[src/rtl/fetch_prefetch_unit.sv]
// rtl/fetch_prefetch_unit.sv - RV32I fetch stage with prefetch FIFO; FETCH_PERF_CNT_EN adds fetch/flush counters
module fetch_prefetch_unit #(
  parameter int N      = 32,
  parameter int ADDR_W = 16,
  parameter int DEPTH  = 4,
  parameter logic [N-1:0] RESET_PC = '0
) (
  input  logic              clk,
  input  logic              rst,
  input  logic              redirect,
  input  logic [N-1:0]      redirect_pc,
  output logic              mem_req,
  output logic [ADDR_W-1:0] mem_addr,
  input  logic              mem_gnt,
  input  logic              mem_rvalid,
  input  logic [N-1:0]      mem_rdata,
  output logic              inst_valid,
  output logic [N-1:0]      inst,
  output logic [N-1:0]      inst_pc,
  input  logic              inst_ready
`ifdef FETCH_PERF_CNT_EN
  ,
  output logic [31:0]       fetch_cnt,
  output logic [31:0]       flush_cnt
`endif
);

  localparam int PW = $clog2(DEPTH);
  localparam int CW = PW + 1;
  localparam logic [CW-1:0] DEPTH_C = CW'(DEPTH);

  localparam logic [1:0] IDLE  = 2'd0;
  localparam logic [1:0] WAIT  = 2'd1;
  localparam logic [1:0] DRAIN = 2'd2;

  logic [1:0]    state;
  logic [N-1:0]  fetch_pc;
  logic [N-1:0]  req_pc;
  logic [N-1:0]  fifo_inst [DEPTH];
  logic [N-1:0]  fifo_pc   [DEPTH];
  logic [PW-1:0] rd_ptr;
  logic [PW-1:0] wr_ptr;
  logic [CW-1:0] count;
  logic          grant;
  logic          push;
  logic          pop;

  // At most one request in flight, and only when a FIFO slot is guaranteed for its response.
  assign mem_req    = (state == IDLE) && (count < DEPTH_C) && !redirect && !rst;
  assign mem_addr   = fetch_pc[ADDR_W-1:0];
  assign grant      = mem_req && mem_gnt;
  assign push       = (state == WAIT) && mem_rvalid && !redirect;
  assign pop        = inst_valid && inst_ready && !redirect;
  assign inst_valid = (count != '0);
  assign inst       = fifo_inst[rd_ptr];
  assign inst_pc    = fifo_pc[rd_ptr];

  // Request FSM: a redirect while a response is pending parks in DRAIN to swallow it.
  always_ff @(posedge clk) begin
    if (rst) begin
      state    <= IDLE;
      fetch_pc <= RESET_PC;
      req_pc   <= '0;
    end else if (redirect) begin
      fetch_pc <= redirect_pc;
      if (state == WAIT || state == DRAIN) begin
        state <= mem_rvalid ? IDLE : DRAIN;
      end
    end else begin
      case (state)
        IDLE: begin
          if (grant) begin
            req_pc   <= fetch_pc;
            fetch_pc <= fetch_pc + N'(1);
            state    <= WAIT;
          end
        end
        WAIT:    if (mem_rvalid) state <= IDLE;
        DRAIN:   if (mem_rvalid) state <= IDLE;
        default: state <= IDLE;
      endcase
    end
  end

  // Prefetch FIFO: power-of-2 depth so pointers wrap naturally; redirect flushes occupancy.
  always_ff @(posedge clk) begin
    if (rst) begin
      rd_ptr <= '0;
      wr_ptr <= '0;
      count  <= '0;
      for (int i = 0; i < DEPTH; i++) begin
        fifo_inst[i] <= '0;
        fifo_pc[i]   <= '0;
      end
    end else if (redirect) begin
      rd_ptr <= '0;
      wr_ptr <= '0;
      count  <= '0;
    end else begin
      if (push) begin
        fifo_inst[wr_ptr] <= mem_rdata;
        fifo_pc[wr_ptr]   <= req_pc;
        wr_ptr            <= wr_ptr + PW'(1);
      end
      if (pop) begin
        rd_ptr <= rd_ptr + PW'(1);
      end
      case ({push, pop})
        2'b10:   count <= count + CW'(1);
        2'b01:   count <= count - CW'(1);
        default: count <= count;
      endcase
    end
  end

`ifdef FETCH_PERF_CNT_EN
  logic discard;
  assign discard = mem_rvalid && ((state == DRAIN) || ((state == WAIT) && redirect));

  // Performance counters: pushes, and redirect cycles plus dropped responses.
  always_ff @(posedge clk) begin
    if (rst) begin
      fetch_cnt <= '0;
      flush_cnt <= '0;
    end else begin
      fetch_cnt <= fetch_cnt + {31'd0, push};
      flush_cnt <= flush_cnt + {31'd0, redirect} + {31'd0, discard};
    end
  end
`endif

endmodule

[config.mk]
export PLATFORM = ihp-sg13g2
export DESIGN_NAME = fetch_prefetch_unit
export DESIGN_NICKNAME = d
export VERILOG_FILES = /design/src/rtl/fetch_prefetch_unit.sv
export SDC_FILE = /design/constraint.sdc
export NUM_CORES = 1
export LEC_CHECK = 0
export BUFFER_PORTS_ARGS = -buffer_cell sg13g2_buf_2
export CAP_MARGIN = 10
export CORE_MARGIN = 22
export CORE_UTILIZATION = 50
export DETAILED_ROUTE_END_ITERATION = 8
export PLACE_DENSITY = 0.71
export RECOVER_POWER = 50
export SLEW_MARGIN = 0
export SYNTH_ARGS = -nofsm -noshare
export SYNTH_HDL_FRONTEND = slang
export SYNTH_SLANG_ARGS = --single-unit
[constraint.sdc]
create_clock -name clk -period 2.67 [get_ports clk]
set_clock_uncertainty 0.15 [all_clocks]
set_input_delay 0.6675 -clock clk [delete_from_list [all_inputs] [get_ports clk]]
set_output_delay 0.6675 -clock clk [all_outputs]
set_load 0.005 [all_outputs]
* Word level (Yosys, flattened, before mapping) *
Memory sizes are Yosys's and may differ from the RTL's. A register that Yosys moved wholly into a read port is not among the register bits.
Cells that the tools add are included.

cells by class
  add/subtract/negate cells = 5
  order comparisons = 1
  equality and inequality tests = 7
  muxes and demuxes = 26
  bitwise logic cells = 1
  reduce and logical (&&, ||, !) cells = 23

operator list
  operator                                                                  count
  32-bit two-way mux                                                        5
  32-bit OR reduction                                                       2
  32-bit by 1-bit adder with 32-bit output (second input constant)          1
  2-bit two-way mux                                                         11
  1-bit logical AND                                                         8
  1-bit two-way mux                                                         8
  3-bit case mux with 2 select lines                                        1
  3-bit AND reduction                                                       2
  2-bit nonzero test                                                        3
  2-bit by 1-bit adder with 2-bit output (second input constant)            2
  2-bit by 1-bit equality test with 1-bit output (second input constant)    2
  2-bit equality test (second input constant)                               2
  2-bit case mux with 2 select lines                                        1
  2-bit OR reduction                                                        2
  3-bit by 1-bit adder with 3-bit output (second input constant)            1
  3-bit < comparator (second input constant)                                1
  3-bit by 1-bit inequality test with 1-bit output (second input constant)  1
  3-bit inequality test (second input constant)                             1
  3-bit nonzero test                                                        1
  3-bit by 1-bit subtractor with 3-bit output (second input constant)       1
  1-bit logical NOT                                                         2
  2-bit logical NOT                                                         1
  2-bit by 1-bit inequality test with 1-bit output (second input constant)  1
  2-bit AND reduction                                                       1
  other kinds (2)                                                           2

storage, ports and cells
  register bits after elaboration = 73
  bits in writable memories = 256
  input bits = 70
  output and inout port bits = 82
  word-level logic and storage cells = 71
  memories = 2

memory list
  name       words  bits a word  read ports  clocked after memory_dff  write ports  RTL line  text
  fifo_inst  4      32           1           1                         4            39        logic [N-1:0] fifo_inst [DEPTH];
  fifo_pc    4      32           1           1                         4            40        logic [N-1:0] fifo_pc [DEPTH];

* Depth between registers and ports, before layout *
Gate-level depths: netlist of the first run.

  depth in word-level cells = 9
  gate-level depth with buffers = 9
  mapped depth without buffers = 5

* Worst setup path before layout of the first run *
OpenSTA, ideal clock, no wires.

  path kind = input-to-output
  start point = input redirect
  end point = output mem_req
  arrival time = 1117 ps
  path slack = 735 ps
  cell stages on the path = 5
  path through = buf_2 -> or2_1 -> buf_4 -> buf_2 -> nor2_1

between the ends
  cells in the longest elaborated chain, start to end = 3

RTL lines
  what                             RTL line  text
  start, declared                  10        input logic redirect,
  1-bit logical NOT                49        assign mem_req = (state == IDLE) && (count < DEPTH_C) && !redirect && !rst;
  1-bit logical AND (2 in series)  49
  end, declared                    12        output logic mem_req,

Every way passes these cells.

==> reports/qor.tcl, run 1 <==
set qor(floorplan.tapcells) 0
set qor(vdd_ir_drop_max_mv) 15.1
set qor(grt_max_degree) 9
set qor(route.layer.metal2.wl_mm) 30.3
set qor(synthSimpleGateAreaFrac) 0.155
set qor(grt_first_pass_wirelength_mm) 91.3
set qor(p_leak_nw) 1560
set qor(synth_largest_area_cell) {sg13g2_dfrbpq_1}
set qor(post-cts-setup-buffers) 0
set qor(tritoncts) {built}
set qor(outcome) {finished, final reports clean}
set qor(drc_errors) 0
set qor(post_cts.resized_instances) 0
set qor(ys_types) 34
set qor(antenna-diode-count) 0
set qor(yosys_most_used_dff) {sg13g2_dfrbpq_1}
set qor(max_slew_margin) 0.807
set qor(gr-usage-all-layers) 0.0946
set qor(synth_mux_area_frac) 0.0894
set qor(routabilityCongestion) 0.536
set qor(synth_top_cell_area_share) 0.561
set qor(final_min_period_over_clock_period) 0.880
set qor(metal3_wirelength_mm) 27.6
set qor(metal4WireLength_mm) 1.15
set qor(timing.critical_path.required_ns) 2.71
set qor(kind_of_critical_path) {in2reg}
set qor(compound_gate_portion_of_the_synthesized_area) 0.118
set qor(post_synth_xor_area_fraction) 0.00704
set qor(yosys_warnings) 1
set qor(synthTopCellsByArea) {sg13g2_dfrbpq_1 56%, sg13g2_nand2_1 10%, sg13g2_mux4_1 8.4%}
set qor(final_critical_path_required_period_ns) 2.35
set qor(clockRootBuffer) {sg13g2_buf_8}
set qor(cell_area_power_density_mw_per_mm2) 328
set qor(drv_cap) 0
set qor(hpwl_mm) 45.8
set qor(synth_seq_cells) 331
set qor(cts_hold_repair.buffers) 0
set qor(clock_tree.buffer_depth) 3
set qor(io_pins) 152
set qor(top_signal_layer_used) {Metal5}
set qor(worstSkewPairLatency_ns) 0.33
set qor(mean_number_of_vias_per_cell) 5.79
set qor(setup_repair_after_global_routing_missed_its_margin) {no}
set qor(post_synth.cell_area_avg_um2) 18.2
set qor(detailed_route_iter0_violations) 641
set qor(synth_sequential_area_ratio) 0.561
set qor(syn_area_mm2) 0.0289
set qor(row_count) 63
set qor(cts.reportedPaths.clkPinSlew_ns) 0.03
set qor(routed_wirelength_mm) 59.1
set qor(synth_cells) 1588
set qor(fin_cells) 2162
set qor(hold_path_class) {reg2reg}
set qor(layout.nets) 2227
set qor(hold_violations) 0
set qor(drive_above_1_share) 0.0934
set qor(buffer_ports.inserted) 151
set qor(place.detailed.instances) 2104
set qor(die_footprint_mm2) 0.0809
set qor(drtPass1Iterations) 4
set qor(die_height_um) 284
set qor(worstSetupStartpointType) {primary input}
set qor(grt_pass1_vias) 13100
set qor(setup_tns_ns) 0
set qor(areaGrowthSynthToFinish_pct) 21.1
set qor(ant_nets) 0
set qor(grt-ovfl-total) 0
set qor(cts_num_sinks) 331
set qor(cts_inserted_buffers) 51
set qor(total_number_of_h_tree_levels) 3
set qor(core-area_mm2) 0.0572
set qor(number_of_max_slew_violations_in_the_final_report) 0
set qor(top_achievable_clock_speed_mhz) 426
set qor(tightestPinTransition_ns) 0.483
set qor(initial_utilization) 0.505
set qor(grt_antenna_before_repair) 0
set qor(worst_setup_path_end_kind) {register}
set qor(worst_ep_arrival_time_ns) 2.39
set qor(crit_fanout) 8
set qor(setup_viol_count_final) 0
set qor(die-width_um) 284
set qor(main_combinational_cell_family_by_area_after_synthesis) {simple AND/OR/NAND/NOR gates}
set qor(pins_over_their_fanout_limit) 0
set qor(route.vias.total) 12500
set qor(post_drt_wl_per_cell_um) 27.3
-- report_power, final --
group          switching, mW  total, mW  internal (mW)
sequential            0.0364       6.80           6.76
clock                   1.50       4.40           2.90
combinational          0.201      0.290         0.0881
total                   1.74       11.5           9.75
-- synth_stat cells, types with 14 or more instances --
| cell | n |
|---|---|
| sg13g2_nand2_1 | 415 |
| sg13g2_dfrbpq_1 | 331 |
| sg13g2_o21ai_1 | 148 |
| sg13g2_inv_1 | 109 |
| sg13g2_a22oi_1 | 108 |
| sg13g2_a21oi_1 | 94 |
| sg13g2_buf_1 | 69 |
| sg13g2_buf_2 | 67 |
| sg13g2_mux4_1 | 64 |
| sg13g2_nor2_1 | 26 |
| sg13g2_nand3_1 | 23 |
| sg13g2_nand4_1 | 14 |
-- cell usage in the layout, fill, tap and decap left out --
master,instances
sg13g2_nor4_2,3
sg13g2_nand2_1,415
sg13g2_a22oi_1,108
sg13g2_nand3_1,23
sg13g2_nand4_1,14
sg13g2_nor3_2,1
sg13g2_nand3b_1,2
sg13g2_nor2_1,28
sg13g2_inv_1,109
sg13g2_o21ai_1,148
sg13g2_or3_1,6
sg13g2_nand2b_1,10
sg13g2_and2_1,13
sg13g2_a21o_1,1
sg13g2_a21oi_1,94
sg13g2_xnor2_1,9
sg13g2_nor4_1,6
sg13g2_and3_1,6
sg13g2_nor3_1,12
sg13g2_nor2b_1,5
sg13g2_buf_2,138
sg13g2_dfrbpq_1,331
sg13g2_or2_1,6
sg13g2_buf_1,197
sg13g2_and4_1,6
sg13g2_mux2_1,8
sg13g2_tiehi,331
sg13g2_xor2_1,5
sg13g2_a221oi_1,2
sg13g2_buf_8,11
sg13g2_buf_16,49
sg13g2_or4_1,1
sg13g2_mux4_1,64
-- stage by stage --
stage	util	power [mW]	cell area, um2	setup WS, ns	hold slack, ns
2_1_floorplan	-	7.02	31300	0.735	0.122
3_3_place_gp	0.573	7.14	32700	0.327	0.132
3_5_place_dp	0.573	7.14	32700	0.306	0.135
4_1_cts	0.615	11.5	35200	0.284	0.143
5_1_grt	0.612	11.7	35000	0.128	0.155
6_report	0.612	11.5	35000	0.321	0.140
-- worst paths after layout --
path	from	endpoint	slack, ns	cells after the start
worst max-delay path	mem_rvalid	fifo_pc[0][9]$_SDFFCE_PN0P_	0.32	9
worst min-delay path	fifo_inst[0][5]$_SDFFCE_PN0P_	fifo_inst[0][5]$_SDFFCE_PN0P_	0.14	2
worst min register to register	fifo_inst[0][5]$_SDFFCE_PN0P_	fifo_inst[0][5]$_SDFFCE_PN0P_	0.14	2
worst max register to register	state[0]$_SDFFE_PP0P_	fifo_pc[0][9]$_SDFFCE_PN0P_	0.51	8
-- sequential cells by signal, summed over array words and instances, names as in the netlist, named ones only --
signal	cells
fifo_inst	128
fifo_pc	128
fetch_pc	32
req_pc	32
count	3
rd_ptr	2
state	2
wr_ptr	2
-- critical path: stages --
cell and delay, ns:
sg13g2_buf_1 0.10, sg13g2_nand3b_1 0.20, sg13g2_buf_1 0.15, sg13g2_nor4_1 0.38, sg13g2_buf_1 0.34, sg13g2_buf_1 0.21
sg13g2_buf_1 0.20, sg13g2_nand2_1 0.09, sg13g2_o21ai_1 0.05
-- layout make-up --
type / instances / area [um2]
fill: 2940 / 22200
tie: 331 / 2400
timing repair buffer: 337 / 2730
clock buffer: 58 / 2430
inverter: 109 / 593
multi-input combinational: 996 / 10600
sequential: 331 / 16200
-- cell families after synthesis --
group | Yosys count
flip-flops | 331
other | 1
buffers and inverters | 260
multiplexers | 72
AND/OR/NAND/NOR | 557
AO/OA/AOI/OAI | 353
XOR/XNOR | 14
-- metal layers --
layer,vias up,track usage
Metal5,-,0
Metal4,2,0
Metal3,267,0.160
Metal2,5711,0.225
Metal1,6534,-
No activity file was read; power rests on OpenSTA's default activity.
==> run 2: changes to the inputs <==
- ABC_AREA: not set -> 1
==> reports/qor.tcl, run 2 <==
set qor(grt_antenna_before_repair) 0
set qor(clock_tree.buffer_depth) 3
set qor(kind_of_critical_path) {reg2reg}
set qor(drc_errors) 0
set qor(busiest_layer) {Metal2}
set qor(synthSimpleGateAreaFrac) 0.144
set qor(areaGrowthSynthToFinish_pct) 24.3
set qor(worstSetupStartpointType) {register}
set qor(die-width_um) 280
set qor(worst_setup_path_end_kind) {register}
set qor(worstSkewPairLatency_ns) 0.32
set qor(final_cell_mix) {399 x sg13g2_nand2_1, 331 x sg13g2_tiehi, 329 x sg13g2_dfrbpq_1}
set qor(setup_viol_count_final) 0
set qor(synth_cells) 1745
set qor(yosys_warnings) 1
set qor(cts_num_sinks) 331
set qor(clockRootBuffer) {sg13g2_buf_8}
set qor(post_synth.cell_area_avg_um2) 16.0
set qor(share_seq_of_total_power) 0.591
set qor(final_min_period_over_clock_period) 0.992
set qor(hold_path_class) {reg2reg}
set qor(pwr-share-comb) 0.031
set qor(vdd_ir_drop_max_mv) 9.33
set qor(use_metal4) 0.000776
set qor(mean_number_of_vias_per_cell) 5.59
set qor(synthTopCellsByArea) {sg13g2_dfrbpq_1 58%, sg13g2_nand2_1 10%, sg13g2_o21ai_1 8.9%}
set qor(floorplan.tapcells) 0
set qor(p_leak_nw) 1470
set qor(power.switching_mw) 1.76
set qor(drive_above_1_share) 0.106
set qor(layout_setup_ws_ns) 0.0222
set qor(syn_area_mm2) 0.0279
set qor(io_pins) 152
set qor(yosys_most_used_dff) {sg13g2_dfrbpq_1}
set qor(power_switching_share) 0.152
set qor(power_frac_clock) 0.379
set qor(post_synth_xor_area_fraction) 0.00208
set qor(internal_power_mw) 9.80
set qor(grt_max_degree) 9
set qor(hpwl_mm) 43.3
set qor(synth_largest_area_cell) {sg13g2_dfrbpq_1}
set qor(grt-ovfl-total) 0
set qor(synth_seq_cells) 331
set qor(synth_sequential_area_ratio) 0.580
set qor(layout_top_registers) {fifo_inst: 128 flops, fifo_pc: 128 flops}
set qor(fin_cells) 2355
set qor(outcome) {finished, final reports clean}
set qor(main_combinational_cell_family_by_area_after_synthesis) {compound AO/OA/AOI/OAI gates}
set qor(route.vias.total) 13200
set qor(totalPowerFinal_mw) 11.6
set qor(cell_area_power_density_mw_per_mm2) 333
set qor(ys_types) 28
set qor(synth_common_cells) {401 x sg13g2_nand2_1, 331 x sg13g2_dfrbpq_1, 275 x sg13g2_o21ai_1}
set qor(mostFrequentLayoutCell) {sg13g2_nand2_1}
set qor(hold_violations) 0
set qor(synth_top_cell_area_share) 0.580
set qor(drv_cap) 0
set qor(grt_use_metal2) 0.221
set qor(grt_pass1_vias) 13500
set qor(finalHoldWorstSlack_ns) 0.137
set qor(initial_utilization) 0.505
set qor(routed_wirelength_mm) 57.1
set qor(top_achievable_clock_speed_mhz) 378
set qor(gr-usage-all-layers) 0.0935
set qor(tritoncts) {built}
set qor(place_ws_ns) 0.0472
set qor(cts_hold_repair.buffers) 0
set qor(top_count_cell_post_synth) {sg13g2_nand2_1}
set qor(cts.reportedPaths.clkPinSlew_ns) 0.03
set qor(ff2ff_setup_slack_ns) 0.02
set qor(final_critical_path_required_period_ns) 2.65
set qor(compound_gate_portion_of_the_synthesized_area) 0.194
set qor(drtPass1Iterations) 5
set qor(cts_inserted_buffers) 51
set qor(worst_ep_arrival_time_ns) 2.69
set qor(post_drt_wl_per_cell_um) 24.2
set qor(tightestPinTransition_ns) 0.523
set qor(place.detailed.instances) 2271
set qor(routabilityCongestion) 0.530
set qor(row_count) 62
set qor(layout.nets) 2420
set qor(buffer_ports.inserted) 151
set qor(synth_mux_area_frac) 0.0123
set qor(ant_nets) 0
set qor(grt_first_pass_wirelength_mm) 88.5
set qor(max_slew_margin) 0.791
set qor(setup_repair_after_global_routing_missed_its_margin) {yes}
set qor(total_number_of_h_tree_levels) 3
set qor(die_footprint_mm2) 0.0786
set qor(pins_over_their_fanout_limit) 0
set qor(detailed_route_iter0_violations) 576
set qor(crit_fanout) 4
set qor(number_of_max_slew_violations_in_the_final_report) 0
set qor(antenna-diode-count) 0
set qor(timing.critical_path.required_ns) 2.71
set qor(globalRoutemetal3Util) 0.158
set qor(die_height_um) 280
set qor(core-area_mm2) 0.0553
-- run 2: changes by cell type after synthesis, moves of 8 or more --
cell,change
sg13g2_mux2_1,+11
sg13g2_and2_1,-13
sg13g2_nand4_1,-9
sg13g2_mux4_1,-64
sg13g2_a22oi_1,-15
sg13g2_inv_1,+36
sg13g2_nand2_1,-14
sg13g2_buf_1,+71
sg13g2_a21oi_1,+105
sg13g2_nor2_1,+36
sg13g2_xnor2_1,-8
sg13g2_buf_2,-67
sg13g2_o21ai_1,+127
-- run 2: per-layer routing --
metal   wire [um]  share of wire
Metal5          0              0
Metal4       1620          0.028
Metal3      26500           0.46
Metal2      28900           0.51
-- run 2: metrics by stage --
step	setup TNS [ns]	utilization	cell area, um2
after CTS	0	0.624	34500
after detailed placement	0	0.580	32100
after global placement	0	0.580	32100
final	0	0.628	34700
after global routing	-0.713	0.628	34700
after floorplan	0	-	30300
-- run 2: timing repair --
| item | 4_1_cts | 5_1_grt |
|---|---|---|
| endpoints found under the hold margin | 0 | 0 |
| gates resized for setup | 0 | 7 |
| setup buffers | 0 | 26 |
| setup endpoints to repair | 0 | 5 |
-- run 2: final cells by class --
cell class,count,area (um2)
fill,2879,20600
sequential,331,16200
timing repair buffer,366,3050
clock buffer,58,2430
multi-input combinational,1124,9840
inverter,145,789
tie,331,2400
-- run 2: power groups by stage --
stage               Sequential [mW]  Clock (mW)  Combinational [mW]
finish                         6.83        4.38               0.353
global route                   6.83        4.58               0.400
CTS                            6.82        4.41               0.345
detailed placement             6.88           0               0.343
global placement               6.88           0               0.339
floorplan                      6.87           0               0.216
-- run 2: worst paths after layout --
kind,start,cells past startpoint,end
worst max-delay path,fetch_pc[1]$_SDFFE_PP0P_,26,fetch_pc[11]$_SDFFE_PP0P_
worst min-delay path,fifo_pc[0][23]$_SDFFCE_PN0P_,2,fifo_pc[0][23]$_SDFFCE_PN0P_
worst max register to register,fetch_pc[1]$_SDFFE_PP0P_,26,fetch_pc[11]$_SDFFE_PP0P_
worst min register to register,fifo_pc[0][23]$_SDFFCE_PN0P_,2,fifo_pc[0][23]$_SDFFCE_PN0P_
-- run 2: critical path, cell delays in order, from the launching register on --
cell	delay (ns)
sg13g2_dfrbpq_2	0.18
sg13g2_nand2_2	0.07
sg13g2_nor3_2	0.15
sg13g2_nand4_1	0.24
sg13g2_nor3_2	0.14
sg13g2_buf_1	0.10
sg13g2_buf_1	0.07
sg13g2_buf_1	0.06
sg13g2_buf_1	0.06
sg13g2_buf_1	0.06
sg13g2_buf_1	0.07
sg13g2_buf_1	0.07
sg13g2_buf_1	0.08
sg13g2_buf_1	0.08
sg13g2_buf_1	0.08
sg13g2_buf_1	0.07
sg13g2_buf_1	0.07
sg13g2_buf_1	0.07
sg13g2_buf_1	0.07
sg13g2_buf_1	0.09
sg13g2_buf_1	0.09
sg13g2_inv_1	0.07
sg13g2_nor2_2	0.07
sg13g2_nand2_2	0.06
sg13g2_nand2b_1	0.05
sg13g2_nand3_1	0.07
sg13g2_a21oi_1	0.07
-- run 2: logic make-up (layout without fill, tap and decap cells) --
logic type,count (synthesis),in the layout
AO/OA/AOI/OAI,574,574
XOR/XNOR,4,4
buffers and inverters,289,569
flip-flops,331,331
multiplexers,19,19
other,1,331
AND/OR/NAND/NOR,527,527
